## config.mk

```make
export PLATFORM = ihp-sg13g2
export DESIGN_NAME = nibble_frame_rx
export DESIGN_NICKNAME = d
export VERILOG_FILES = /design/src/rtl/nibble_frame_rx.sv
export SDC_FILE = /design/constraint.sdc
export NUM_CORES = 1
export LEC_CHECK = 0
export ABC_AREA = 1
export BUFFER_PORTS_ARGS = -buffer_cell sg13g2_buf_1
export CORE_MARGIN = 30
export CORE_UTILIZATION = 57
export DETAILED_ROUTE_END_ITERATION = 12
export GPL_TIMING_DRIVEN = 0
export PLACE_DENSITY = 0.86
export REMOVE_ABC_BUFFERS = 1
export SYNTH_ARGS = -nofsm -noshare
export SYNTH_HDL_FRONTEND = slang
export SYNTH_SLANG_ARGS = --single-unit
```

## constraint.sdc

```tcl
create_clock -name clk -period 2.1 [get_ports clk]
set_clock_uncertainty 0.2 [all_clocks]
set_input_delay 0.105 -clock clk [delete_from_list [all_inputs] [get_ports clk]]
set_output_delay 0.105 -clock clk [all_outputs]
set_load 0.02 [all_outputs]
```

## src/rtl/nibble_frame_rx.sv

```systemverilog
// Nibble-lane receiver: packs low-nibble-first nibbles into bytes, then into one word per frame.
// Optional odd-parity check on each nibble is enabled by defining NIBBLE_FRAME_RX_PARITY_EN.
module nibble_frame_rx #(
  parameter int WORD_BYTES = 4,
  localparam int CW = $clog2(WORD_BYTES + 1)
) (
  input  logic                    clk,
  input  logic                    rst,
  input  logic                    nib_valid,
  input  logic [3:0]              nib_data,
  input  logic                    nib_last,
`ifdef NIBBLE_FRAME_RX_PARITY_EN
  input  logic                    nib_par,
`endif
  output logic                    nib_ready,
  output logic                    word_valid,
  output logic [8*WORD_BYTES-1:0] word_data,
  output logic [CW-1:0]           word_bytes,
  output logic                    word_err,
  input  logic                    word_ready
);

  typedef enum logic [1:0] {
    COLLECT,
    DRAIN,
    HOLD
  } state_t;

  state_t                  state, state_n;
  logic [8*WORD_BYTES-1:0] acc, acc_n;
  logic [CW-1:0]           cnt, cnt_n;
  logic                    half, half_n;
  logic                    err, err_n;
  logic                    accept;
  logic                    par_bad;

`ifdef NIBBLE_FRAME_RX_PARITY_EN
  assign par_bad = ~^{nib_par, nib_data};
`else
  assign par_bad = 1'b0;
`endif

  assign nib_ready = (state != HOLD) | word_ready;
  assign accept    = nib_valid & nib_ready;

  // NOTE: the accumulator is reset along with the control state because the
  // word bus must read 0 out of reset, not merely be ignored until valid.
  always_ff @(posedge clk or posedge rst) begin
    if (rst) begin
      state <= COLLECT;
      acc   <= '0;
      cnt   <= '0;
      half  <= 1'b0;
      err   <= 1'b0;
    end else begin
      state <= state_n;
      acc   <= acc_n;
      cnt   <= cnt_n;
      half  <= half_n;
      err   <= err_n;
    end
  end

  // NOTE: every variable gets its hold value first so no path leaves it
  // unassigned; the blocking updates below deliberately chain, letting a
  // nibble arriving while HOLD drains land in the freshly cleared word.
  always_comb begin
    state_n = state;
    acc_n   = acc;
    cnt_n   = cnt;
    half_n  = half;
    err_n   = err;

    if (state == HOLD && word_ready) begin
      state_n = COLLECT;
      acc_n   = '0;
      cnt_n   = '0;
      half_n  = 1'b0;
      err_n   = 1'b0;
    end

    if (accept) begin
      err_n = err_n | par_bad;
      if (state_n == COLLECT) begin
        for (int k = 0; k < WORD_BYTES; k++) begin
          if (cnt_n == CW'(k)) begin
            if (half_n) acc_n[8*k+4 +: 4] = nib_data;
            else        acc_n[8*k   +: 4] = nib_data;
          end
        end
        if (half_n) cnt_n = cnt_n + 1'b1;
        half_n = ~half_n;
        if (nib_last) begin
          state_n = HOLD;
          // A pending low nibble means the frame had an odd nibble count.
          err_n   = err_n | half_n;
        end else if (cnt_n == CW'(WORD_BYTES)) begin
          state_n = DRAIN;
        end
      end else if (nib_last) begin
        state_n = HOLD;
        err_n   = 1'b1;
      end
    end
  end

  assign word_valid = (state == HOLD);
  assign word_data  = acc;
  assign word_bytes = cnt;
  assign word_err   = err;

endmodule

```

==> run metrics, run 1 <==
synth top area cells=dfrbpq_1, nand2_1, o21ai_1; CTS Buf Count=9; Final Core Density=about 72%; Placement Setup Slack=around 140 ps; Clock Latency Late Sink=around 220 ps; largest net degree at the start of global routing=9; Synth cell types=19; maximum clock path buffer count=2; drt pass-1 iters=4; sequential-to-total area share from yosys stat=59.3%; Hold Path Class=reg -> reg; fillers=about 260; Avg WL per Cell=about 26 um; data arrival time of the worst path=1840 ps; H-Tree Level Count=3; RSZ-0062 raised after global routing=no; final hold slack=89.8 ps; compound-gate portion of the synthesized area=between 10% and 20%; PnR worst setup slack=162 ps; first-pass GRT wire length=10500 um; Vias per Instance=5.75; Initial Util=roughly three fifths; share of cells above drive strength 1=7.30%; post-synthesis mux area share=0%; Tot Pwr=about 2.2 mW; Worst-Margin Slew=~300 ps; fin crit period=between 1500 and 2000 ps; Worst Path Max Fanout=8; CTS root buffer=buf_4; DRT iter0 DRCs=roughly 110; leakage=between 100 and 150 nW; Yosys reg bits=39; synth-to-layout area growth=20.6%; I/O pin cnt=47; Rows=19; Final Hold Violating Endpoints=0; final setup TNS=0 ps; die width=between 100 and 150 um; post-synthesis simple-gate area fraction=around 22%; max-fanout violation count=0; ant diodes=0; Synth Instances=~200; final period utilization=between 90% and 100%; input/output buffers=46; YS warnings=1; final setup fails=0; clk slew on worst S/H paths=40 ps; Remaining Overflow, GRT=0; Die ar.=0.0183 sq mm; leading area contributor after synthesis=dfrbpq_1; Max Clk Rate=0.516 GHz; Max transition margin=between 80% and 90%; outcome=completed; CP required=between 2000 and 2500 ps; CTS tree=built; initial antenna violation count=0; WL final=7050 um; Setup CP Type=in -> reg; most frequent cells after synthesis=nand2_1, dfrbpq_1, o21ai_1; Pwr Density=554 mW/mm^2; Die Height=~140 um; Clock Sink Count=39; max-slew violation count=0; gr usage total=5.44%; Yosys top cell area share=about three fifths; vias in the first global route=approximately 1600; post_cts resized=0; peak supply drop=just under 0.009 V; Multi-input gate area=between 0.001 and 0.0015 sq mm; post-synthesis xor/xnor area fraction=less than 1%; largest family of logic cells by synthesized area=simple AND/OR/NAND/NOR gates; synthesized area=between 0.003 and 0.004 sq mm; Routed Antenna Nets=0; Setup crit end kind=flop; Tap Count=0; DP HPWL=5300 um; Final nets=roughly 280; FF+latch area=0.00191 sq mm; Final Wtd Congestion=roughly 0.5; most common cell in the netlist=nand2_1; Most used DFF post-synth=dfrbpq_1; DRC=0; routed vias=around 1600; startpoint types=input pin; Max Cap Viol=0; core area=0.00538 sq mm; Avg Cell Area, Syn=15.9 sq um
[metal layers]
layer | wire length [um] | global-route usage [%]
Metal5 | 0 | 0
Metal3 | 3040 | 8.34
Metal4 | 224 | 0
Metal2 | 3780 | 14.0
[kinds of logic (layout without fill, tap and decap cells)]
group / count (synthesis) / after routing
simple gates: 87 / 87
flops: 39 / 39
xor+xnor: 1 / 1
compound gates: 42 / 42
buf+inv: 33 / 105
[path summary, 6_finish.rpt]
check | from | endpoint | slack (ps) | cells past startpoint
max in group asynchronous | rst | word_data[16] | 1280 | 4
hold / removal | word_data[24] | word_data[24] | 90 | 2
setup / recovery | word_ready | word_data[6] | 160 | 12
setup reg to reg | state[1] | word_data[6] | 190 | 12
min in group asynchronous | rst | word_data[3] | 110 | 3
hold reg to reg | word_data[24] | word_data[24] | 90 | 2
[per-stage QoR]
stage | cells | cell area (sq um)
after detailed placement | 255 | 3600
after global placement | 245 | 3530
final | 274 | 3880
after CTS | 273 | 3870
after global routing | 274 | 3880
after floorplan | 199 | 3200
[repair_timing]
action                                  4_1_cts  5_1_grt
endpoints found under the hold margin        25        0
endpoints found under the setup margin        0        4
setup buffers                                 0        1
hold buffers                                  8        0
[cells in the final DEF, fill, tap and decap left out, drive strengths merged, types with 8 or more instances in the layout]
cell type / n
dlygate4sd3: 8
a21oi: 8
nand2: 51
buf: 66
nand3: 17
dfrbpq: 39
o21ai: 33
inv: 31
[registers in the layout, indices dropped and copies added (netlist names)]
signal / count
half: 1
word_data: 32
word_err: 1
word_bytes: 3
state: 2
[power by group]
| part | switching [mW] | total [mW] | internal, mW |
|---|---|---|---|
| registers | 0.0626 | 1.29 | 1.23 |
| logic | 0.375 | 0.545 | 0.170 |
| clock network | 0.156 | 0.315 | 0.158 |
[cell type report]
class                   instances  area share, %
clock inverters                 1          0.140
repair buffers                 65           14.2
inverters                      30           4.30
flip-flops and latches         39           49.2
multi-input cells             130           28.8
clock buffers                   9           3.36
[critical path, cell delays in order]
cell           delay, ps
dlygate4sd3_1        360
buf_1                 90
nand2_2               50
buf_1                190
buf_1                230
nand2_2              160
nor2_2                90
buf_1                170
nand3_1              130
buf_4                120
nand2b_1              90
nand2_1               50
No activity file was read; power rests on OpenSTA's default activity.
==> inputs of run 2 (changes only) <==
--- a/config.mk
+++ b/config.mk
@@ -5,13 +5,13 @@
 export SDC_FILE = /design/constraint.sdc
 export NUM_CORES = 1
 export LEC_CHECK = 0
-export ABC_AREA = 1
+export ABC_AREA = 0
 export BUFFER_PORTS_ARGS = -buffer_cell sg13g2_buf_1
 export CORE_MARGIN = 30
-export CORE_UTILIZATION = 57
+export CORE_UTILIZATION = 58
 export DETAILED_ROUTE_END_ITERATION = 12
 export GPL_TIMING_DRIVEN = 0
-export PLACE_DENSITY = 0.86
+export PLACE_DENSITY = 0.87
 export REMOVE_ABC_BUFFERS = 1
 export SYNTH_ARGS = -nofsm -noshare
 export SYNTH_HDL_FRONTEND = slang
==> run 2 against run 1 <==
  * Sequential power is 5% higher
  * Flip-flop and latch count unchanged
  * Largest power group unchanged
  * Register-to-register slack better by 210 ps
  * Critical path depth fell by 5
  * Global-route usage decreased by 0.14 points
  * Highest routed layer is now Metal5
  * Cell count decreased by 6.6%
  * First-iteration DRC count fell by 29%
  * Sequential share of layout area decreased by 2.6 points
==> run metrics, run 2 <==
Yosys top cell area share=55.7% (-3.6 points); Top delay family on crit path=buffers and inverters; final std cells w/o fill=256 (-6.6%); Worst Path Max Fanout=8 (unchanged); Worst-Margin Slew=398 ps (+96.2 ps); Max transition margin=84.1% (-3.8 points); YS warnings=1 (unchanged); share of cells above drive strength 1=5.08% (-2.2 points); routed vias=1554 (-1.4%); Max stage delay on crit path=330 ps (-30 ps); peak supply drop=0.00368 V (-59%); Initial Util=59.4% (-0.45 points); largest net degree at the start of global routing=9 (unchanged); Most used DFF post-synth=dfrbpq_1; synth-to-layout area growth=19.5%; Pwr Density=568 mW/mm^2 (+2.6%); startpoint types=flop; core area=0.00577 sq mm (+7.3%); drt pass-1 iters=4 (unchanged); RSZ-0062 raised after global routing=no; placed standard-cell area=0.00383 sq mm (+6.3%); die width=137 um (+1.3%); synth top area cells=dfrbpq_1, mux2_1, and2_1; first-pass GRT wire length=11000 um (+5.3%); initial antenna violation count=0 (unchanged); CP max-delay cell=nand4_1; commonest cells after routing, fill and taps aside=buf_1, dfrbpq_1, and2_1; Final nets=266 (-6.3%); final setup fails=0 (unchanged); final period utilization=80.8% (-12 points); leading area contributor after synthesis=dfrbpq_1; Die ar.=0.0187 sq mm (+2.6%); Routed Antenna Nets=0 (unchanged); commonest non-fill, non-tap cell in the layout=buf_1; Avg Cell Area, Syn=18.9 sq um (+19%); most frequent CP cell=buf_1; Avg WL per Cell=27.8 um (+8.0%); I/O pin cnt=47 (unchanged); max-fanout violation count=0 (unchanged); Setup CP Type=reg -> reg; Worst Path Buf+Inv=4 (-2); Clock Sink Count=39 (unchanged); outcome=completed; DP HPWL=5470 um (+3.1%); Pint=1.73 mW (+11%); sequential power share=58.4% (-1.7 points); Net Sw Frac=25.8% (-1.8 points); max reg flops=32 (unchanged); sequential-to-total area share from yosys stat=55.7% (-3.6 points); Remaining Overflow, GRT=0 (unchanged); combinational share of power=28.0% (+2.7 points); dpl cells=238 (-6.7%); CTS root buffer=buf_4; final instance area=0.00410 sq mm (+5.5%); Vias per Instance=6.07 (+5.5%); Synth cell types=26 (+7); Clock Latency Late Sink=220 ps (about the same); H-Tree Level Count=3 (unchanged); most common cell in the netlist=dfrbpq_1; Max Cap Viol=0 (unchanged); Post-CTS Setup Bufs=0 (unchanged); max-slew violation count=0 (unchanged); WL final=7120 um (+0.95%); input/output buffers=46 (unchanged); Max Clk Rate=0.590 GHz (+14%); Yosys reg bits=39 (unchanged); vias in the first global route=1598 (+1.0%); Die Height=137 um (+1.3%); leakage=131 nW (+16%); CP required=2000 ps (about the same); clk slew on worst S/H paths=40 ps (about the same); Rows=20 (+1); post_cts resized=0 (unchanged); Hold Path Class=in -> reg; Tap Count=0 (unchanged); Final Wtd Congestion=0.530 (+4.7%); fin crit period=1700 ps (-242 ps); Net Switching=0.600 mW (+0.99%); Clock power frac=13.6% (-1.0 points); maximum clock path buffer count=2 (unchanged); CTS tree=built; data arrival time of the worst path=1600 ps (-240 ps); Final Hold Violating Endpoints=0 (unchanged); Synth Instances=181 (-10%); CTS Buf Count=9 (unchanged); Setup crit end kind=flop; most frequent cells after synthesis=dfrbpq_1, and2_1, mux2_1; DRT iter0 DRCs=75 (-29%); gr usage total=5.29% (-0.14 points); critical-path cell list=buf_1 -> nand3b_1 -> buf_1 -> buf_1 -> buf_1 -> nand4_1 -> mux2_1; DRC=0 (unchanged); ant diodes=0 (unchanged); synthesized area=0.00343 sq mm (+6.5%)
run 2: changes by cell type in the layout (fill, tap and decap cells not counted), sizes merged, moves of 14 or more:
cell	before	now
and2	0	30
nand2	51	21
mux2	0	25
inv	31	7
nand3	17	3
o21ai	33	10
run 2: metrics by stage:
stage,hold slack (ps),total power [mW],util [%],worst slack (ps),setup TNS (ps)
floorplan,-15.9,1.77,-,326,0
global placement,82.7,1.96,64.2,-207,-1210
detailed placement,86.0,2.02,66.4,417,0
CTS,7.59,2.34,71.0,402,0
global route,4.23,2.44,71.0,298,0
finish,10.6,2.33,71.0,404,0
run 2: logic make-up after synthesis:
family          after synthesis  share of synthesized area (%)
simple gates                 87                           23.3
flops                        39                           55.7
mux                          25                           13.2
compound gates               16                           4.55
buf+inv                      13                           2.75
xor+xnor                      1                          0.423
run 2: path summary, 6_finish.rpt:
path	start	to	slack, ps	cells after the start
max	state[1]	word_data[25]	400	7
min	word_ready	word_err	10	3
max reg2reg	state[1]	word_data[25]	400	7
min reg2reg	word_data[22]	word_data[22]	100	2
max in group asynchronous	rst	word_data[24]	1270	4
min in group asynchronous	rst	word_data[15]	120	3
run 2: power groups by stage:
stage                     Sequential (mW)  Combinational [mW]  Clock (mW)
after floorplan                      1.49               0.284           0
after detailed placement             1.37               0.643           0
after global placement               1.39               0.571           0
after global routing                 1.38               0.716       0.347
after CTS                            1.36               0.661       0.321
final                                1.36               0.652       0.316
run 2: final cells by class:
cell class,count,area [sq um]
Clock buffer,9,131
Clock inverter,1,5.44
Fill cell,253,1670
Inverter,6,32.7
Multi-Input combinational cell,129,1420
Sequential cell,39,1910
Timing Repair Buffer,72,595
run 2: layer usage:
layer | share of wire [%] | global-route usage (%) | up-vias | wire length, um
Metal4 | 2.9 | 0 | 4 | 208
Metal3 | 42 | 7.93 | 40 | 2970
Metal1 | - | - | 794 | -
Metal5 | 0.28 | 0 | - | 20
Metal2 | 55 | 13.9 | 716 | 3920
run 2: tightest hold or removal path: stages:
cell and delay (ps):
buf_1 110, mux2_1 120, a221oi_1 50
run 2: timing repair:
action                                  4_1_cts  5_1_grt
hold buffers                                  8        0
endpoints found under the setup margin        0        0
endpoints found under the hold margin        18        0
==> inputs of run 3 (changes only) <==
--- a/config.mk
+++ b/config.mk
@@ -5,13 +5,13 @@
 export SDC_FILE = /design/constraint.sdc
 export NUM_CORES = 1
 export LEC_CHECK = 0
-export ABC_AREA = 0
+export ABC_AREA = 1
 export BUFFER_PORTS_ARGS = -buffer_cell sg13g2_buf_1
 export CORE_MARGIN = 30
-export CORE_UTILIZATION = 58
+export CORE_UTILIZATION = 53
 export DETAILED_ROUTE_END_ITERATION = 12
 export GPL_TIMING_DRIVEN = 0
-export PLACE_DENSITY = 0.87
+export PLACE_DENSITY = 0.81
 export REMOVE_ABC_BUFFERS = 1
 export SYNTH_ARGS = -nofsm -noshare
 export SYNTH_HDL_FRONTEND = slang
==> constraint.sdc (replaced) <==
create_clock -name clk -period 1.6 [get_ports clk]
set_clock_uncertainty 0.2 [all_clocks]
set_input_delay 0.08 -clock clk [delete_from_list [all_inputs] [get_ports clk]]
set_output_delay 0.08 -clock clk [all_outputs]
set_load 0.02 [all_outputs]
==> run 3 against run 2 <==
  * Sequential power up 25%
  * Sequential share of layout area increased by 2.1 points
  * Utilization shrank 4.0 points
  * Hold slack gained 6.2 ps
  * Via count shrank 1.3%
  * Flip-flop and latch count unchanged
  * Non-clock buffer count shrank 5
  * Count of clock-buffer cells in the layout stayed put
  * Clock power up 33%
  * Routed wire length fell by 3.9%
==> run metrics, run 3 (synthesis gave the netlist of run 1 again) <==
max reg flops=32 (unchanged); Vias per Instance=5.56 (-8.4%); DRT Metal2 WL=3640 um (-7.1%); H-Tree Level Count=3 (unchanged); Final Hold Violating Endpoints=0 (unchanged); routed vias=1534 (-1.3%); Clock Sink Count=39 (unchanged); WL final=6840 um (-3.9%); DP HPWL=5300 um (-3.0%); core area=0.00584 sq mm (+1.3%); Clock Latency Late Sink=230 ps (about the same); Multi-input gate area=0.00112 sq mm (-21%); Tap Count=0 (unchanged); placed standard-cell area=0.00360 sq mm (-6.0%); outcome=completed; data arrival time of the worst path=1380 ps (-220 ps); Max Clk Rate=~0.68 GHz; first-pass GRT wire length=10300 um (-7.1%); Max stage delay on crit path=360 ps (+30 ps); synth-to-layout area growth=21.7%; Final Wtd Congestion=0.502 (-5.4%); Tot Pwr=2.83 mW (+21%); DRT iter0 DRCs=111 (+48%); clk slew on worst S/H paths=40 ps (about the same); Placement Setup Slack=-154 ps (-571 ps); Setup crit end kind=flop; flop-to-flop setup slack=140 ps (-260 ps); Avg WL per Cell=24.8 um (-11%); Initial Util=55.1% (-4.3 points); Worst-Margin Slew=235 ps (-163 ps); critical-path cell list=dlygate4sd3_1 -> buf_1 -> nand2_2 -> buf_4 -> buf_4 -> inv_2 -> nor2b_1 -> nand3_1 -> buf_1 -> nand3_1 -> o21ai_1; PnR worst setup slack=125 ps (-279 ps); Routed Antenna Nets=0 (unchanged); Rows=20 (unchanged); CP max-delay cell=dlygate4sd3_1; Metal4 WL=114 um (-45%); Die ar.=0.0190 sq mm (+1.6%); die width=138 um (+0.77%); input/output buffers=46 (unchanged); Die Height=138 um (+0.77%); DR WL Metal3=3080 um (+3.9%); Remaining Overflow, GRT=0 (unchanged); Max transition margin=90.6% (+6.5 points); fin crit period=1480 ps; commonest non-fill, non-tap cell in the layout=buf_1; max-slew violation count=0 (unchanged); Max Cap Viol=0 (unchanged); startpoint types=input pin; gr usage total=4.97% (-0.33 points); RSZ-0062 raised after global routing=no; max-fanout violation count=0 (unchanged); leakage=141 nW (+7.5%); fillers=293 (+16%); peak supply drop=0.00500 V (+36%); I/O pin cnt=47 (unchanged); commonest cells after routing, fill and taps aside=buf_1, nand2_1, dfrbpq_1; Hold Path Class=in -> async; initial antenna violation count=0 (unchanged); ant diodes=0 (unchanged); CTS Buf Count=9 (unchanged); CP required=1500 ps (-500 ps); vias in the first global route=1522 (-4.8%); Setup CP Type=in -> reg; CTS tree=built; final period utilization=92.2%; FF+latch area=0.00191 sq mm (unchanged); CTS root buffer=buf_4; share of cells above drive strength 1=8.70% (+3.6 points); largest net degree at the start of global routing=9 (unchanged); Final nets=286 (+7.5%); Final Core Density=67.1% (-4.0 points); DRC=0 (unchanged); final setup fails=0 (unchanged); drt pass-1 iters=4 (unchanged); Worst Path Max Fanout=8 (unchanged); Pwr Density=722 mW/mm^2 (+27%); maximum clock path buffer count=2 (unchanged); final instance area=0.00392 sq mm (-4.4%)
[run 3: where the power goes]
| part | switching, mW | internal, mW |
|---|---|---|
| registers | 0.0830 | 1.61 |
| clock network | 0.211 | 0.208 |
| logic | 0.480 | 0.233 |
[run 3: metal layers]
layer   global-route usage [%]  part of all wire (%)  vias to the layer above
Metal2                    12.6                    53                      681
Metal4                       0                   1.7                        0
Metal3                    7.84                    45                       27
Metal1                       -                     -                      826
Metal5                       0                     0                        -
[run 3: area by class of cell]
cell class | count | share of cell area (%)
Timing Repair Buffer | 67 | 14.9
Clock buffer | 9 | 3.33
Multi-Input combinational cell | 130 | 28.7
Inverter | 30 | 4.26
Clock inverter | 1 | 0.139
Sequential cell | 39 | 48.7
[run 3: worst paths after layout]
| kind | from | end | depth (start not counted) |
|---|---|---|---|
| worst min register to register | word_data[8] | word_data[8] | 2 |
| max in group asynchronous | rst | word_data[8] | 4 |
| worst max register to register | state[1] | word_data[28] | 11 |
| min in group clk | word_data[8] | word_data[8] | 2 |
| worst max-delay path | word_ready | word_data[28] | 11 |
| worst min-delay path | rst | word_data[30] | 3 |
[run 3: timing repair]
item	CTS	global route
hold buffers	8	0
endpoints found under the hold margin	29	0
setup buffers	3	0
resized for setup	3	3
endpoints found under the setup margin	22	16
pin swaps	2	1
[run 3: per-stage QoR]
step                      setup TNS, ps  cells  hold slack (ps)
after detailed placement          -1330    255             80.5
after global placement            -52.0    245             75.9
after floorplan                       0    199            -17.2
after CTS                             0    276             27.1
after global routing                  0    276             28.4
final                                 0    276             16.9
[run 3: worst max-delay path, delay by kind of cell]
kind                   cells  cell delay [ps]
AO/OA/AOI/OAI              1               50
buffers and inverters      6              910
AND/OR/NAND/NOR            4              340
